## src/rtl/space_pkg.sv

```systemverilog
// space_pkg: definitions shared by the spaceship-game pipeline stages.
//   coord_t        10-bit unsigned screen coordinate
//   KEY_*          USB keycodes used by the game
//   SCREEN_*_MAX   last visible column/row of the 640x480 frame
//   spawn_x()      centres a missile on the ship nose, clamped to the screen
package space_pkg;

  typedef logic [9:0] coord_t;

  localparam logic [7:0] KEY_A     = 8'h04;
  localparam logic [7:0] KEY_D     = 8'h07;
  localparam logic [7:0] KEY_FIRE  = 8'h1A;
  localparam logic [7:0] KEY_START = 8'h2C;

  localparam coord_t SCREEN_X_MAX = 10'd639;
  localparam coord_t SCREEN_Y_MAX = 10'd479;

  // Missile left edge = ship centre minus half the missile width.
  // The sum is formed in 11 bits so a ship hanging off the right edge cannot
  // wrap; the result is clamped into 0..SCREEN_X_MAX.
  function automatic coord_t spawn_x(input coord_t ship_x,
                                     input coord_t ship_sx,
                                     input coord_t half_shot);
    logic [10:0] centre;
    centre = {1'b0, ship_x} + {2'b00, ship_sx[9:1]};
    if (centre < {1'b0, half_shot}) begin
      return '0;
    end
    centre = centre - {1'b0, half_shot};
    if (centre > {1'b0, SCREEN_X_MAX}) begin
      return SCREEN_X_MAX;
    end
    return centre[9:0];
  endfunction

endpackage

```

## src/rtl/slot_finder.sv

```systemverilog
// slot_finder: combinational priority encoder returning the lowest index
// whose active bit is clear.
//   active    in   NUM_SHOTS  per-slot live flags (registered state)
//   free_idx  out  IDX_W      lowest free slot index (0 when none free)
//   found     out  1          at least one slot is free
module slot_finder #(
  parameter  int NUM_SHOTS = 4,
  localparam int IDX_W     = (NUM_SHOTS > 1) ? $clog2(NUM_SHOTS) : 1
) (
  input  logic [NUM_SHOTS-1:0] active,
  output logic [IDX_W-1:0]     free_idx,
  output logic                 found
);

  // Scan from the top down so the last hit (the lowest index) wins.
  always_comb begin
    free_idx = '0;
    found    = 1'b0;
    for (int i = NUM_SHOTS - 1; i >= 0; i--) begin
      if (!active[i]) begin
        free_idx = IDX_W'(i);
        found    = 1'b1;
      end
    end
  end

endmodule

```

## src/rtl/ship_missile_ctrl.sv

```systemverilog
// ship_missile_ctrl: missile manager behind the spaceship stage. Spawns up
// to NUM_SHOTS missiles at the ship nose on a fire key press and moves each
// one SHOT_STEP pixels up per frame until it leaves the top of the screen or
// the collision stage kills it.
//   frame_clk    in   1             frame-rate clock
//   Reset_n      in   1             asynchronous active-low reset
//   keycode      in   8             current USB keycode (W fires, Space clears)
//   ShipX/ShipY  in   10            ship left/top edge
//   ShipSX       in   10            ship width
//   kill_mask    in   NUM_SHOTS     bit i clears live slot i
//   ShotX/ShotY  out  10*NUM_SHOTS  packed per-slot edges, slot 0 in LSBs
//   ShotActive   out  NUM_SHOTS     per-slot live flags
//   ShotSX/SY    out  10            constant missile size
//   shots_fired  out  8             accepted fire count, wraps
// Build option: SHIP_MISSILE_AUTOFIRE_EN makes the fire key level-sensitive,
// so holding it fires every time the cooldown expires.
module ship_missile_ctrl
  import space_pkg::*;
#(
  parameter  int NUM_SHOTS = 4,
  parameter  int SHOT_STEP = 4,
  parameter  int COOLDOWN  = 8,
  parameter  int SHOT_SX   = 2,
  parameter  int SHOT_SY   = 6,
  parameter  int Y_MIN     = 0,
  localparam int IDX_W     = (NUM_SHOTS > 1) ? $clog2(NUM_SHOTS) : 1
) (
  input  logic                    frame_clk,
  input  logic                    Reset_n,
  input  logic [7:0]              keycode,
  input  logic [9:0]              ShipX,
  input  logic [9:0]              ShipY,
  input  logic [9:0]              ShipSX,
  input  logic [NUM_SHOTS-1:0]    kill_mask,
  output logic [10*NUM_SHOTS-1:0] ShotX,
  output logic [10*NUM_SHOTS-1:0] ShotY,
  output logic [NUM_SHOTS-1:0]    ShotActive,
  output logic [9:0]              ShotSX,
  output logic [9:0]              ShotSY,
  output logic [7:0]              shots_fired
);

  localparam coord_t SHOT_SX_C   = coord_t'(SHOT_SX);
  localparam coord_t SHOT_SY_C   = coord_t'(SHOT_SY);
  localparam coord_t HALF_SHOT   = coord_t'(SHOT_SX / 2);
  localparam coord_t STEP_C      = coord_t'(SHOT_STEP);
  // Any shot above this row would cross Y_MIN on its next step.
  localparam coord_t EXIT_Y      = coord_t'(Y_MIN + SHOT_STEP);
  localparam logic [7:0] COOLDOWN_C = 8'(COOLDOWN);

  logic       fire_prev_reg;
  logic [7:0] cooldown_reg, cooldown_next;
  logic [7:0] shots_fired_reg, shots_fired_next;

  logic             fire_key;
  logic             start_key;
  logic             fire_req;
  logic             accept;
  logic [IDX_W-1:0] free_idx;
  logic             free_found;
  coord_t           spawn_x_val;
  coord_t           spawn_y_val;

  assign fire_key  = (keycode == KEY_FIRE);
  assign start_key = (keycode == KEY_START);

`ifdef SHIP_MISSILE_AUTOFIRE_EN
  assign fire_req = fire_key;
`else
  assign fire_req = fire_key & ~fire_prev_reg;
`endif

  // Slot choice uses only registered flags, so a slot killed this frame
  // cannot be refilled until the following frame.
  slot_finder #(
    .NUM_SHOTS (NUM_SHOTS)
  ) u_slot_finder (
    .active   (ShotActive),
    .free_idx (free_idx),
    .found    (free_found)
  );

  // A rejected request is simply dropped; nothing is queued for later.
  assign accept = fire_req && !start_key && (cooldown_reg == 8'd0) &&
                  free_found && (ShipY >= SHOT_SY_C);

  assign spawn_x_val = spawn_x(ShipX, ShipSX, HALF_SHOT);
  assign spawn_y_val = ShipY - SHOT_SY_C;

  always_comb begin
    cooldown_next    = cooldown_reg;
    shots_fired_next = shots_fired_reg;
    if (start_key) begin
      cooldown_next = 8'd0;
    end else if (accept) begin
      cooldown_next    = COOLDOWN_C;
      shots_fired_next = shots_fired_reg + 8'd1;
    end else if (cooldown_reg != 8'd0) begin
      cooldown_next = cooldown_reg - 8'd1;
    end
  end

  always_ff @(posedge frame_clk or negedge Reset_n) begin
    if (!Reset_n) begin
      fire_prev_reg   <= 1'b0;
      cooldown_reg    <= 8'd0;
      shots_fired_reg <= 8'd0;
    end else begin
      fire_prev_reg   <= fire_key;
      cooldown_reg    <= cooldown_next;
      shots_fired_reg <= shots_fired_next;
    end
  end

  assign shots_fired = shots_fired_reg;
  assign ShotSX      = SHOT_SX_C;
  assign ShotSY      = SHOT_SY_C;

  generate
    for (genvar gi = 0; gi < NUM_SHOTS; gi++) begin : g_slot
      logic   active_reg, active_next;
      coord_t x_reg, x_next;
      coord_t y_reg, y_next;

      // Start wins over spawn, spawn only targets a free slot, and an
      // in-flight shot is killed, exits, or climbs in that order.
      always_comb begin
        active_next = active_reg;
        x_next      = x_reg;
        y_next      = y_reg;
        if (start_key) begin
          active_next = 1'b0;
        end else if (accept && (free_idx == IDX_W'(gi))) begin
          active_next = 1'b1;
          x_next      = spawn_x_val;
          y_next      = spawn_y_val;
        end else if (active_reg) begin
          if (kill_mask[gi]) begin
            active_next = 1'b0;
          end else if (y_reg < EXIT_Y) begin
            active_next = 1'b0;
          end else begin
            y_next = y_reg - STEP_C;
          end
        end
      end

      always_ff @(posedge frame_clk or negedge Reset_n) begin
        if (!Reset_n) begin
          active_reg <= 1'b0;
          x_reg      <= '0;
          y_reg      <= '0;
        end else begin
          active_reg <= active_next;
          x_reg      <= x_next;
          y_reg      <= y_next;
        end
      end

      assign ShotActive[gi]     = active_reg;
      assign ShotX[gi*10 +: 10] = x_reg;
      assign ShotY[gi*10 +: 10] = y_reg;
    end
  endgenerate

endmodule
```

## config.mk

```make
export PLATFORM = asap7
export DESIGN_NAME = ship_missile_ctrl
export DESIGN_NICKNAME = d
export VERILOG_FILES = /design/src/rtl/space_pkg.sv /design/src/rtl/slot_finder.sv /design/src/rtl/ship_missile_ctrl.sv
export SDC_FILE = /design/constraint.sdc
export NUM_CORES = 1
export LEC_CHECK = 0
export BUFFER_PORTS_ARGS = -buffer_cell BUFx2_ASAP7_75t_R
export CAP_MARGIN = 5
export CORE_UTILIZATION = 30
export CORNER = TC
export CTS_CLUSTER_DIAMETER = 30
export DETAILED_ROUTE_END_ITERATION = 8
export SLEW_MARGIN = 20
export SYNTH_ARGS = -nofsm -noshare
export SYNTH_HDL_FRONTEND = slang
export SYNTH_HIERARCHICAL = 1
export SYNTH_MINIMUM_KEEP_SIZE = 0
export SYNTH_SLANG_ARGS = --single-unit
```

## constraint.sdc

```tcl
# times in ps, capacitances in fF
create_clock -name frame_clk -period 640 [get_ports frame_clk]
set_input_delay 32 -clock frame_clk [delete_from_list [all_inputs] [get_ports frame_clk]]
set_output_delay 32 -clock frame_clk [all_outputs]
set_load 0.5 [all_outputs]
```

* After elaboration in Yosys (flattened, before gate mapping)
Index checks and enable logic that the tools add are counted.
** Operators by class
- Reductions and logical operators :: 26
- Bitwise gates (word level) :: 3
- Muxes and demuxes :: 54
- Equality and inequality tests :: 13
- Add/subtract/negate cells :: 9
- Magnitude comparators :: 7
** Operators with widths (count)
- $mux 10 :: 20
- $sub 10x3->10 const B :: 5
- $lt 10x3->1 const B :: 4
- $mux 1 :: 27
- $mux 8 :: 3
- $reduce_and 4->1 :: 4
- $add 10x9->11 :: 1
- $gt 11x10->1 const B :: 1
- $lt 11x1->1 const B :: 1
- $sub 11x1->11 const B :: 1
- $ge 10x3->1 const B :: 1
- $reduce_and 2->1 :: 5
- $add 8x1->8 const B :: 1
- $eq 8x5->1 const B :: 1
- $eq 8x6->1 const B :: 1
- $logic_and 1x1->1 :: 8
- $logic_not 8->1 :: 1
- $mux 2 :: 4
- $ne 2x1->1 const B :: 4
- $ne 2x2->1 const B :: 4
- $reduce_bool 2->1 :: 4
- $reduce_bool 8->1 :: 1
- $sub 8x1->8 const B :: 1
- $eq 2x2->1 const B :: 2
- 6 further kinds :: 7
** Storage, ports and cells
- Output and inout bits :: 112
- Input port bits :: 44
- Bits in registers :: 101

* Longest topological paths before layout
Gate-level depths: netlist (run 1).
- Word-level depth :: 9
- Depth in mapped cells :: 17
- Depth with buffers taken out :: 14

* Cells and area by module
The synthesis (run 1) kept the hierarchy.
** By module, submodules not included
- ship_missile_ctrl :: area each 94.085 um^2, times used 1, cells each 684, sequential area each 38.287 um^2
- slot_finder :: area each 0.569 um^2, times used 1, cells each 7, sequential area each 0.000 um^2

* Worst setup path after synthesis (run 1)
OpenSTA, ideal clock, no wires.
- Path type :: input -> register
- From :: input ShipSX[2]
- To :: register g_slot[0].x_reg[5]
- Library setup time :: 18.8 ps
- Data required time :: 621.2 ps
- Arrival time :: 551.8 ps
- Stages :: 17
- Slack :: 69.4 ps
- Cells stage by stage :: INVx1 FAx1 MAJx2 AO221x1 OA211x2 MAJx2 MAJx2 FAx1 BUFx8 AND2x2 FAx1 AO21x1 OAI21x1 AO21x1 BUFx6f BUFx6f OA21x2
** On the way
- Word-level cells in the longest chain between the ends :: 7
- Elaborated cells between the ends (all ways) :: 10
- Classes of those cells :: 2 x add/sub; 2 x order compare; 6 x mux
** RTL lines
- start: declaration :: line ship_missile_ctrl.sv:33 : input logic [9:0] ShipSX,
- $add 10x9->11 (*) :: line space_pkg.sv:25 : centre = {1'b0, ship_x} + {2'b00, ship_sx[9:1]};
- $sub 11x1->11 :: line space_pkg.sv:29 : centre = centre - {1'b0, half_shot};
- $gt 11x10->1 :: line space_pkg.sv:30 : if (centre > {1'b0, SCREEN_X_MAX}) begin
- $mux 1 :: line space_pkg.sv:30
- $mux 1 :: line space_pkg.sv:29
- $mux 10 :: line space_pkg.sv:33 : return centre[9:0];
- $mux 10 (*) :: line space_pkg.sv:29
- end signal: assignment :: line ship_missile_ctrl.sv:155 : x_reg <= x_next;
- end: declaration :: line ship_missile_ctrl.sv:122 : coord_t x_reg, x_next;
Mark *: on every way between the ends. The rest lies on a longest branch, timed or not. The select of a mux whose other input is x is not followed.
A chain may end at the register's enable or synchronous reset.

* Final worst setup path (run 1)
- From :: input ShipSX[1]
- To :: register g_slot[0].x_reg[2]
Same word-level chain as after synthesis.

==> run summary, run 1 <==
Worst Tran Pin Value: 206 ps
DP HPWL: 1600 um
RSZ-0062 raised after global routing: no
Kind of critical path: primary input to flip-flop
DR pass1 iterations: 4
Vias in the first global route: 6159
Sink Count: 101
Die Y-Extent: 19.8 um
Post-synthesis sequential area ratio: 40.4%
CP Cell Sequence: BUFx2 > NAND2x1 > FAx1 > MAJx2 > AO221x1 > OA211x2 > MAJx2 > MAJx2 > FAx1 > AND2x2 > FAx1 > AO21x1 > OAI21x1 > AO21x1 > BUFx3 > OA21x2
Vias/cell: 6.16
Reg2Reg Setup Slack: 198 ps
Period minus WS final: 547 ps
Final Hold Violating Endpoints: 0
Area Growth Syn to Fin: 18.2%
Ys Warns: 33
Critical path's largest stage delay: 89 ps
Initial Util: 30.5%
Detailed-route wire length: 2080 um
Layout fillers: 1604
DRT antenna net count: 0
Sequential Power Share: 43.0%
Top delay family on crit path: adder cells
Net switching power: 0.124 mW
Clock share of power: 31.0%
First-pass GRT wire length: 3210 um
Final nets: 968
Area of the core: 311 um2
Placer Congestion: 0.557
Worst hold path class: primary input to flip-flop
Routed wire per std cell: 1.97 um
CP required: 690 ps
Worst path depth: 16
DRC errors left: 0
CP Launch Type: primary input
DR WL M4: 199 um
Gr ovfl total: 0
Crit path max-delay cell type: FAx1
Total GRT Usage: 6.53%
Vias: 6510
Worst Path Arrival: 597 ps
CTS clk-pin slew, worst paths: 30 ps
Commonest non-fill, non-tap cell in the layout: BUFx2
# hold bufs at CTS: 8
Die area: 391 um2
IO buf count: 134
Post-CTS Setup Bufs: 0
Post_cts resized: 0
R2R Path Start: cooldown_reg[0]$_DFFE_PN0P_
Setup crit end kind: flip-flop
Comb pwr share: 26.0%
Clock buffer depth: 2
Period utilization: 85.5%
Share of cells above drive strength 1: 41.4%
Pwr/cell area: 3400 nW/um2
Distinct cells, synth: 43
Total CTS buffers: 9
CTS H-tree depth: 3
Root buffer cell: BUFx4
Max-Cap Viols: 0
CTS tree: built
Reg2reg end: g_slot[0].y_reg[9]$_DFFE_PN0P_
Sequential cell area: 38.3 um2
Die extent in x: 19.8 um
Buffers and inverters on the worst path: 2
Max-slew violations: 0
Worst-Skew Late Latency: 68 ps
Setup TNS: 0 ps
Routed length on M3: 1000 um
Avg Inst Size Synth: 0.137 um2
Pint: 0.256 mW
Io pins: 156
Iteration-0 DRC Markers: 134
Lkg Pwr: 94.6 nW
Setup-failing EPs final: 0
Setup ws final: 93.1 ps
Slew HR: 35.6%
Setup crit end: g_slot[0].x_reg[2]$_DFFE_PN0P_
Outcome: completed
FF+latch count, synth: 101
Worst-case reg-to-reg path depth: 7
Clock skew: 4.87 ps
Multi-input gate area: 46.2 um2
Crit-path max FO: 28
Sw Ratio: 32.7%
Max VDD drop: 0.000937 V
Antenna cells: 0
Worst hold stages: 3
Max Freq: 1830 MHz
CP Launch Point: ShipSX[1]
Most frequent cells in the layout: 141 x BUFx2, 117 x INVx1, 104 x TIEHIx1
Post-Synthesis Cells: 691
Place WS: 26.9 ps
FP Rows: 65
Synthesized cell area: 94.7 um2
Largest net degree at the start of global routing: 63
M2 Wirelength: 802 um
[worst min path at each step]
| stage | from | to |
|---|---|---|
| after global placement | Reset_n | shots_fired[7]$_DFFE_PN0P_ |
| final | kill_mask[3] | g_slot[3].active_reg$_DFF_PN0_ |
| after global routing | kill_mask[3] | g_slot[3].active_reg$_DFF_PN0_ |
| after CTS | kill_mask[3] | g_slot[3].active_reg$_DFF_PN0_ |
| after detailed placement | Reset_n | shots_fired[7]$_DFFE_PN0P_ |
| after floorplan | Reset_n | cooldown_reg[0]$_DFFE_PN0P_ |
[synth_stat cells, drive strengths merged]
master     instances  area (um2)
AO221              1       0.146
AO21              56        4.90
INV              118        5.18
NOR3               8        1.41
AND5               1       0.117
XNOR2             55        8.82
NAND2             25        2.19
OA21              41        4.18
BUF               51        4.94
AND2              64        5.60
OR2               27        2.45
AOI211             3       0.525
AND4              15        1.62
OR4                6       0.612
AOI21             29        3.38
OR3               13        1.14
AO22               1       0.131
AO211              1       0.233
OA211              5       0.583
OR5                1       0.117
TIELO              1      0.0437
TIEHI              1      0.0437
OA221              1       0.233
XOR2               8        1.30
NOR2              12        1.05
FA                 3       0.612
OAI21              5       0.583
AO222              1       0.175
AND3              25        2.19
DFFASRHQN        101        38.3
NAND3              6       0.962
MAJ                5       0.671
AO31               1       0.233
[per-layer routing]
| layer | vias to the layer above | share of wire, % | GRT usage, % |
|---|---|---|---|
| M7 | - | 0 | 0 |
| M6 | 0 | 0 | 0 |
| M4 | 88 | 9.6 | 2.64 |
| M3 | 309 | 48 | 13.1 |
| M1 | 2505 | - | - |
| M2 | 3608 | 39 | 14.4 |
| M5 | 0 | 3.7 | 1.83 |
[layout make-up]
| class | instances | area share (%) |
|---|---|---|
| clock inverters | 3 | 0.248 |
| tie cells | 121 | 4.73 |
| repair buffers | 151 | 9.97 |
| clock buffers | 13 | 1.53 |
| multi-input cells | 419 | 41.3 |
| inverters | 118 | 4.63 |
| flip-flops and latches | 101 | 34.2 |
| well taps | 130 | 3.39 |
[metrics by stage]
step / instances / power (mW) / area, um2 / utilization [%] / hold WS, ps
after floorplan: 810 / 0.249 / 99.9 / - / 10.8
after global placement: 1032 / 0.266 / 109 / 35.2 / 51.8
after detailed placement: 1032 / 0.267 / 109 / 35.2 / 52.1
after CTS: 1056 / 0.383 / 112 / 36.0 / 9.16
after global routing: 1056 / 0.394 / 112 / 36.0 / 7.70
final: 1056 / 0.380 / 112 / 36.0 / 12.3
[power groups by stage]
| stage | Clock (mW) | Combinational, mW | Sequential [mW] |
|---|---|---|---|
| after floorplan | 0 | 0.0825 | 0.167 |
| after global placement | 0 | 0.0981 | 0.168 |
| after detailed placement | 0 | 0.0986 | 0.168 |
| after CTS | 0.120 | 0.0995 | 0.163 |
| after global routing | 0.125 | 0.105 | 0.164 |
| final | 0.118 | 0.0989 | 0.163 |
[worst reg2reg max path, stage by stage, from the launching register on]
cell and delay [ps]:
DFFASRHQNx1 83, AND3x1 43, AND3x1 33, NAND2x1 29, OR3x1 61, OR3x1 107, NAND2x1 41, OA21x2 27
[kinds of logic (layout without fill, tap and decap cells)]
family / count (synthesis) / count (layout) / synth area share, %
AND/OR/NAND/NOR: 203 / 203 / 20.5
buffers and inverters: 169 / 285 / 10.7
XOR/XNOR: 63 / 63 / 10.7
flip-flops: 101 / 101 / 40.4
adder cells (fa/ha/maj): 8 / 8 / 1.36
other: 2 / 121 / 0.0924
AO/OA/AOI/OAI: 145 / 145 / 16.2
Power figures use the tool's default switching activity.
==> run 2: changes to the inputs <==
--- a/config.mk
+++ b/config.mk
@@ -14,6 +14,4 @@
 export SLEW_MARGIN = 20
 export SYNTH_ARGS = -nofsm -noshare
 export SYNTH_HDL_FRONTEND = slang
-export SYNTH_HIERARCHICAL = 1
-export SYNTH_MINIMUM_KEEP_SIZE = 0
 export SYNTH_SLANG_ARGS = --single-unit
==> run summary, run 2 <==
Post-synth top flop: DFFASRHQNx1
Share of cells above drive strength 1: 39.2% (-2.2 points)
Area Growth Syn to Fin: 19.2%
DRT antenna net count: 0 (unchanged)
Antenna cells: 0 (unchanged)
Largest net degree at the start of global routing: 55 (-13%)
CTS tree: built
Hold path start: ShipY[0]
Period minus WS final: 452 ps (-94.4 ps)
Worst hold path class: primary input to flip-flop
Worst-Skew Late Latency: 69 ps (about the same)
Max VDD drop: 0.000936 V (-0.12%)
Synth top area share: 41.2% (+0.75 points)
Adder-cell area share of the yosys netlist: 1.07% (-0.29 points)
Period utilization: 70.7% (-15 points)
Post-synth top cells: 111 x INVx1, 101 x DFFASRHQNx1, 58 x AND2x2, 58 x AO21x1, 43 x XNOR2x2
First-pass GRT wire length: 3300 um (+2.8%)
Clock skew: 5.97 ps (+1.09 ps)
Kind of critical path: flip-flop to flip-flop
Final Hold Violating Endpoints: 0 (unchanged)
Post-CTS Setup Bufs: 0 (unchanged)
Post-Synthesis Cells: 679 (-1.7%)
Die Y-Extent: 19.6 um (-0.82%)
Net switching power: 0.128 mW (+3.4%)
Initial Util: 30.6% (+0.19 points)
Post_cts resized: 0 (unchanged)
Avg Inst Size Synth: 0.137 um2 (about the same)
Synthesized cell area: 92.9 um2 (-1.8%)
Setup crit end kind: flip-flop
Total GRT Usage: 6.82% (+0.29 points)
Max-Cap Viols: 0 (unchanged)
RSZ-0062 raised after global routing: no
Crit-path max FO: 23 (-18%)
R2R Path Start: cooldown_reg[0]$_DFFE_PN0P_
Worst Path Arrival: 503 ps (-94 ps)
Final nets: 956 (-1.2%)
CTS H-tree depth: 3 (unchanged)
Worst Tran Pin Value: 197 ps (-9.12 ps)
Sw Ratio: 35.8% (+3.1 points)
Die area: 384 um2 (-1.6%)
Reg2Reg Setup Slack: 188 ps (-11 ps)
Min Hold Slack: 7.69 ps (-4.62 ps)
Reg2reg end: g_slot[3].x_reg[5]$_DFFE_PN0P_
Worst-case reg-to-reg path depth: 8 (+1)
Ys Warns: 1 (-97%)
Post-synth ARST share: 100% (unchanged)
IO buf count: 134 (unchanged)
Total power: 0.359 mW (-5.5%)
Comb pwr share: 28.0% (+2.0 points)
CP required: 690 ps (about the same)
Vias/cell: 6.41 (+4.0%)
Sequential Power Share: 42.5% (-0.5 points)
Placer Congestion: 0.554 (-0.49%)
Clock share of power: 29.4% (-1.6 points)
Commonest non-fill, non-tap cell in the layout: BUFx2
Die extent in x: 19.6 um (-0.82%)
WHS Endpoint: g_slot[2].y_reg[0]$_DFFE_PN0P_
Synth top area cells: DFFASRHQNx1 41%, XNOR2x2 7.4%, AND2x2 5.5%, AO21x1 5.5%, INVx1 5.2%
Post-synthesis sequential area ratio: 41.2% (+0.75 points)
Max-slew violations: 0 (unchanged)
Lkg Pwr: 89.0 nW (-6.0%)
FF+latch count, synth: 101 (unchanged)
Vias in the first global route: 6296 (+2.2%)
Iteration-0 DRC Markers: 120 (-10%)
Main combinational cell family by area after synthesis: simple AND/OR/NAND/NOR gates
Most frequent cells in the layout: 142 x BUFx2, 111 x INVx1, 104 x TIEHIx1
DRC errors left: 0 (unchanged)
Pwr/cell area: 3240 nW/um2 (-4.6%)
Gr ovfl total: 0 (unchanged)
FP Rows: 64 (-1.5%)
Clock buffer depth: 2 (unchanged)
Compound-Gate Fraction of Synth Area: 17.9% (+1.7 points)
Max Freq: 2210 MHz (+21%)
Root buffer cell: BUFx4
Setup TNS: 0 ps (unchanged)
Routed wire per std cell: 2.07 um (+5.2%)
CP Launch Type: flip-flop
Vias: 6692 (+2.8%)
Detailed-route wire length: 2160 um (+4.0%)
Total CTS buffers: 9 (unchanged)
Top cell type by total area after synthesis: DFFASRHQNx1
Pint: 0.231 mW (-9.8%)
Post-synthesis simple-gate area fraction: 20.8% (+0.24 points)
CTS clk-pin slew, worst paths: 32 ps (+3 ps)
DP HPWL: 1670 um (+4.3%)
Slew HR: 38.4% (+2.9 points)
DR pass1 iterations: 4 (unchanged)
Distinct cells, synth: 44 (+2.3%)
Area of the core: 303 um2 (-2.4%)
Setup-failing EPs final: 0 (unchanged)
Outcome: completed
Sink Count: 101 (unchanged)
Xor/xnor cell area share of the yosys netlist: 10.0% (-0.66 points)
Most instantiated library cell after synthesis: INVx1
Io pins: 156 (unchanged)
Worst hold stages: 3 (unchanged)
-- run 2: cell types whose count changed after synthesis, sizes merged, moves of 5 or more --
cell / delta
OR2: -10
AND4: +7
BUF: -8
INV: -6
OA21: -15
AND2: -6
NOR2: +8
NOR3: -5
XNOR2: -11
AO21: +18
AO22: +7
AOI21: -22
XOR2: +6
OR3: +5
-- run 2: final cells by class --
| cell class | count | area [um2] |
|---|---|---|
| Multi-Input combinational cell | 421 | 46.2 |
| Clock buffer | 11 | 1.17 |
| Fill cell | 1525 | 192 |
| Sequential cell | 101 | 38.3 |
| Inverter | 112 | 4.93 |
| Timing Repair Buffer | 145 | 10.6 |
| Tap cell | 128 | 3.73 |
| Clock inverter | 5 | 0.525 |
| Tie cell | 121 | 5.29 |
-- run 2: critical path, cell delays in order (launching register included) --
cell and delay, ps:
DFFASRHQNx1 77, AND4x1 48, AND4x1 47, AND2x2 34, NAND3x2 20, OR5x1 122, NAND2x1 33, OA21x2 27
OA21x2 22
-- run 2: logic make-up after synthesis --
family                   count (synthesis)
AND/OR/NAND/NOR                        207
buffers and inverters                  155
AO/OA/AOI/OAI                          149
flip-flops                             101
XOR/XNOR                                58
adder cells (fa/ha/maj)                  7
other                                    2
-- run 2: stage by stage --
step | area [um2] | utilization [%] | std cells | worst slack (ps)
global route | 111 | 36.5 | 1044 | 169
CTS | 111 | 36.5 | 1044 | 187
finish | 111 | 36.5 | 1044 | 188
global placement | 109 | 35.8 | 1020 | 170
detailed placement | 109 | 35.8 | 1020 | 167
floorplan | 98.1 | - | 798 | 250
-- run 2: worst max path at each step --
| stage | startpoint | end |
|---|---|---|
| 2_1_floorplan | ShipSX[2] | g_slot[1].x_reg[4]$_DFFE_PN0P_ |
| 3_3_place_gp | ShipY[1] | g_slot[2].y_reg[5]$_DFFE_PN0P_ |
| 3_5_place_dp | ShipY[1] | g_slot[2].y_reg[5]$_DFFE_PN0P_ |
| 4_1_cts | cooldown_reg[0]$_DFFE_PN0P_ | g_slot[3].x_reg[5]$_DFFE_PN0P_ |
| 5_1_grt | cooldown_reg[0]$_DFFE_PN0P_ | g_slot[3].x_reg[5]$_DFFE_PN0P_ |
| 6_report | cooldown_reg[0]$_DFFE_PN0P_ | g_slot[3].x_reg[5]$_DFFE_PN0P_ |
-- run 2: what timing repair did --
| item | CTS | global route |
|---|---|---|
| endpoints found under the hold margin | 61 | 0 |
| setup endpoints to repair | 0 | 0 |
| hold buffers | 8 | 0 |
-- run 2: metal layers --
layer | part of all wire (%) | up-vias | routed length (um) | track usage, %
M1 | - | 2552 | - | -
M2 | 41 | 3700 | 883 | 15.7
M5 | 3.5 | 0 | 76 | 2.05
M4 | 7.9 | 88 | 170 | 2.02
M3 | 48 | 352 | 1030 | 13.6
M7 | 0 | - | 0 | 0
M6 | 0 | 0 | 0 | 0
-- run 2: power by group through the flow --
stage	Sequential [mW]	Combinational, mW	Clock (mW)
6_report	0.153	0.101	0.106
3_5_place_dp	0.157	0.101	0
4_1_cts	0.153	0.101	0.108
5_1_grt	0.154	0.106	0.113
3_3_place_gp	0.157	0.0997	0
2_1_floorplan	0.156	0.0801	0
==> run 3: changes to the inputs <==
==> constraint.sdc (replaced) <==
# times in ps, capacitances in fF
create_clock -name frame_clk -period 402 [get_ports frame_clk]
set_input_delay 20.1 -clock frame_clk [delete_from_list [all_inputs] [get_ports frame_clk]]
set_output_delay 20.1 -clock frame_clk [all_outputs]
set_load 0.5 [all_outputs]
==> run summary, run 3 (same netlist as run 2, synthesis figures left out) <==
Setup crit end kind: flip-flop
Pwr/cell area: 5180 nW/um2 (+60%)
Max Freq: 2580 MHz (+17%)
Die Y-Extent: 19.6 um (unchanged)
Lkg Pwr: 94.4 nW (+6.1%)
IO buf count: 134 (unchanged)
Sink Count: 101 (unchanged)
CTS H-tree depth: 3 (unchanged)
Gr ovfl total: 0 (unchanged)
Filler-free cell count of the finished design: 1079 (+3.4%)
Area Growth Syn to Fin: 22.7%
CP Launch Type: flip-flop
Period minus WS final: 388 ps (-64.9 ps)
Total GRT Usage: 6.89% (+0.075 points)
Routed wire per std cell: 2.03 um (-1.9%)
Worst-case reg-to-reg path depth: 9 (+1)
Detailed-route wire length: 2190 um (+1.4%)
Max-Cap Viols: 0 (unchanged)
Period utilization: 96.4% (+26 points)
Total power: 0.590 mW (+64%)
DRT antenna net count: 0 (unchanged)
Hold path start: ShipY[3]
Root buffer cell: BUFx4
Die area: 384 um2 (unchanged)
Total CTS buffers: 9 (unchanged)
DP HPWL: 1710 um (+2.4%)
Vias/cell: 6.37 (-0.70%)
Util after Layout: 37.6% (+1.1 points)
Worst Tran Pin Value: 141 ps (-55.6 ps)
Worst hold stages: 3 (unchanged)
Die extent in x: 19.6 um (unchanged)
Clock skew: 5.53 ps (-0.435 ps)
Area of the core: 303 um2 (unchanged)
Final Hold Violating Endpoints: 0 (unchanged)
DRC errors left: 0 (unchanged)
R2R Path Start: cooldown_reg[2]$_DFFE_PN0P_
Min Hold Slack: 5.40 ps (-2.29 ps)
Commonest non-fill, non-tap cell in the layout: BUFx2
Largest net degree at the start of global routing: 45 (-18%)
Clock buffer depth: 2 (unchanged)
Io pins: 156 (unchanged)
Worst Path Arrival: 438 ps (-65 ps)
Kind of critical path: flip-flop to flip-flop
RSZ-0062 raised after global routing: no
WHS Endpoint: g_slot[2].y_reg[3]$_DFFE_PN0P_
FP Rows: 64 (unchanged)
First-pass GRT wire length: 3290 um (-0.27%)
Most frequent cells in the layout: 149 x BUFx2, 111 x INVx1, 104 x TIEHIx1
Max VDD drop: 0.00182 V (+94%)
Max-slew violations: 0 (unchanged)
Post-CTS Setup Bufs: 0 (unchanged)
CP required: 452 ps (-238 ps)
Setup-failing EPs final: 0 (unchanged)
Iteration-0 DRC Markers: 115 (-4.2%)
Layout fillers: 1543 (+1.2%)
CTS clk-pin slew, worst paths: 33 ps (about the same)
CTS tree: built
Crit-path max FO: 23 (unchanged)
Reg2Reg Setup Slack: 14 ps (-173 ps)
Slew HR: 55.8% (+17 points)
Antenna cells: 0 (unchanged)
Worst-Skew Late Latency: 69 ps (about the same)
Placer Congestion: 0.562 (+1.5%)
DR pass1 iterations: 4 (unchanged)
Post-Place Cells: 1047 (+2.6%)
Reg2reg end: g_slot[2].y_reg[5]$_DFFE_PN0P_
Setup TNS: 0 ps (unchanged)
Outcome: completed
Vias in the first global route: 6135 (-2.6%)
Vias: 6868 (+2.6%)
Final nets: 991 (+3.7%)
Worst hold path class: primary input to flip-flop
Share of cells above drive strength 1: 41.4% (+2.2 points)
Initial Util: 30.6% (unchanged)
[run 3: area by class of cell]
class                      instances  area (um2)  share of cell area, %
inverter                         112        4.93                   4.32
timing repair buffer             180        13.8                   12.1
clock inverter                     6       0.656                  0.575
tie                              121        5.29                   4.64
multi-input combinational        421        46.2                   40.5
tap                              128        3.73                   3.27
sequential                       101        38.3                   33.6
clock buffer                      10        1.12                  0.984
[run 3: worst max-delay path by stage]
| stage | from | to | slack (ps) | cells after the start |
|---|---|---|---|---|
| after floorplan | ShipSX[2] | g_slot[1].x_reg[4]$_DFFE_PN0P_ | 24 | 11 |
| after global placement | ShipSX[1] | g_slot[3].x_reg[6]$_DFFE_PN0P_ | 0.2 | 11 |
| after detailed placement | ShipSX[1] | g_slot[3].x_reg[4]$_DFFE_PN0P_ | -3 | 11 |
| after CTS | cooldown_reg[2]$_DFFE_PN0P_ | g_slot[2].x_reg[5]$_DFFE_PN0P_ | 15 | 9 |
| after global routing | cooldown_reg[2]$_DFFE_PN0P_ | g_slot[2].y_reg[5]$_DFFE_PN0P_ | 0.9 | 9 |
| final | cooldown_reg[2]$_DFFE_PN0P_ | g_slot[2].y_reg[5]$_DFFE_PN0P_ | 14 | 9 |
[run 3: critical path, cell delays in order, from the launching register on]
cell and delay [ps]:
DFFASRHQNx1 71, AND4x1 47, AND4x1 45, AND2x2 33
NAND3x2 20, OR4x1 56, BUFx6f 36, NAND2x1 26
OAI21x1 16, AOI21x1 13
[run 3: where the power goes]
part | internal [mW] | total (mW) | switching [mW] | leakage, nW
Sequential | 0.225 | 0.241 | 0.0160 | 16.6
Clock | 0.0611 | 0.174 | 0.113 | 2.23
Combinational | 0.0937 | 0.175 | 0.0814 | 75.5
[run 3: repair_timing]
action / CTS / global route
endpoints found under the hold margin: 73 / 2
hold buffers: 15 / 1
gates resized for setup: 0 / 0
[run 3: metal layers]
layer / track usage, % / wire length (um) / up-vias
M1: - / - / 2621
M2: 15.9 / 865 / 3797
M3: 13.6 / 1060 / 355
M4: 1.97 / 189 / 95
M5: 2.17 / 81 / 0
M6: 0 / 0 / 0
M7: 0 / 0 / -
[run 3: per-stage QoR]
stage                     setup WS [ps]  area (um2)
final                              14.4         114
after CTS                          14.6         114
after global routing              0.914         114
after floorplan                    24.1        98.1
after global placement            0.181         111
after detailed placement          -3.16         111
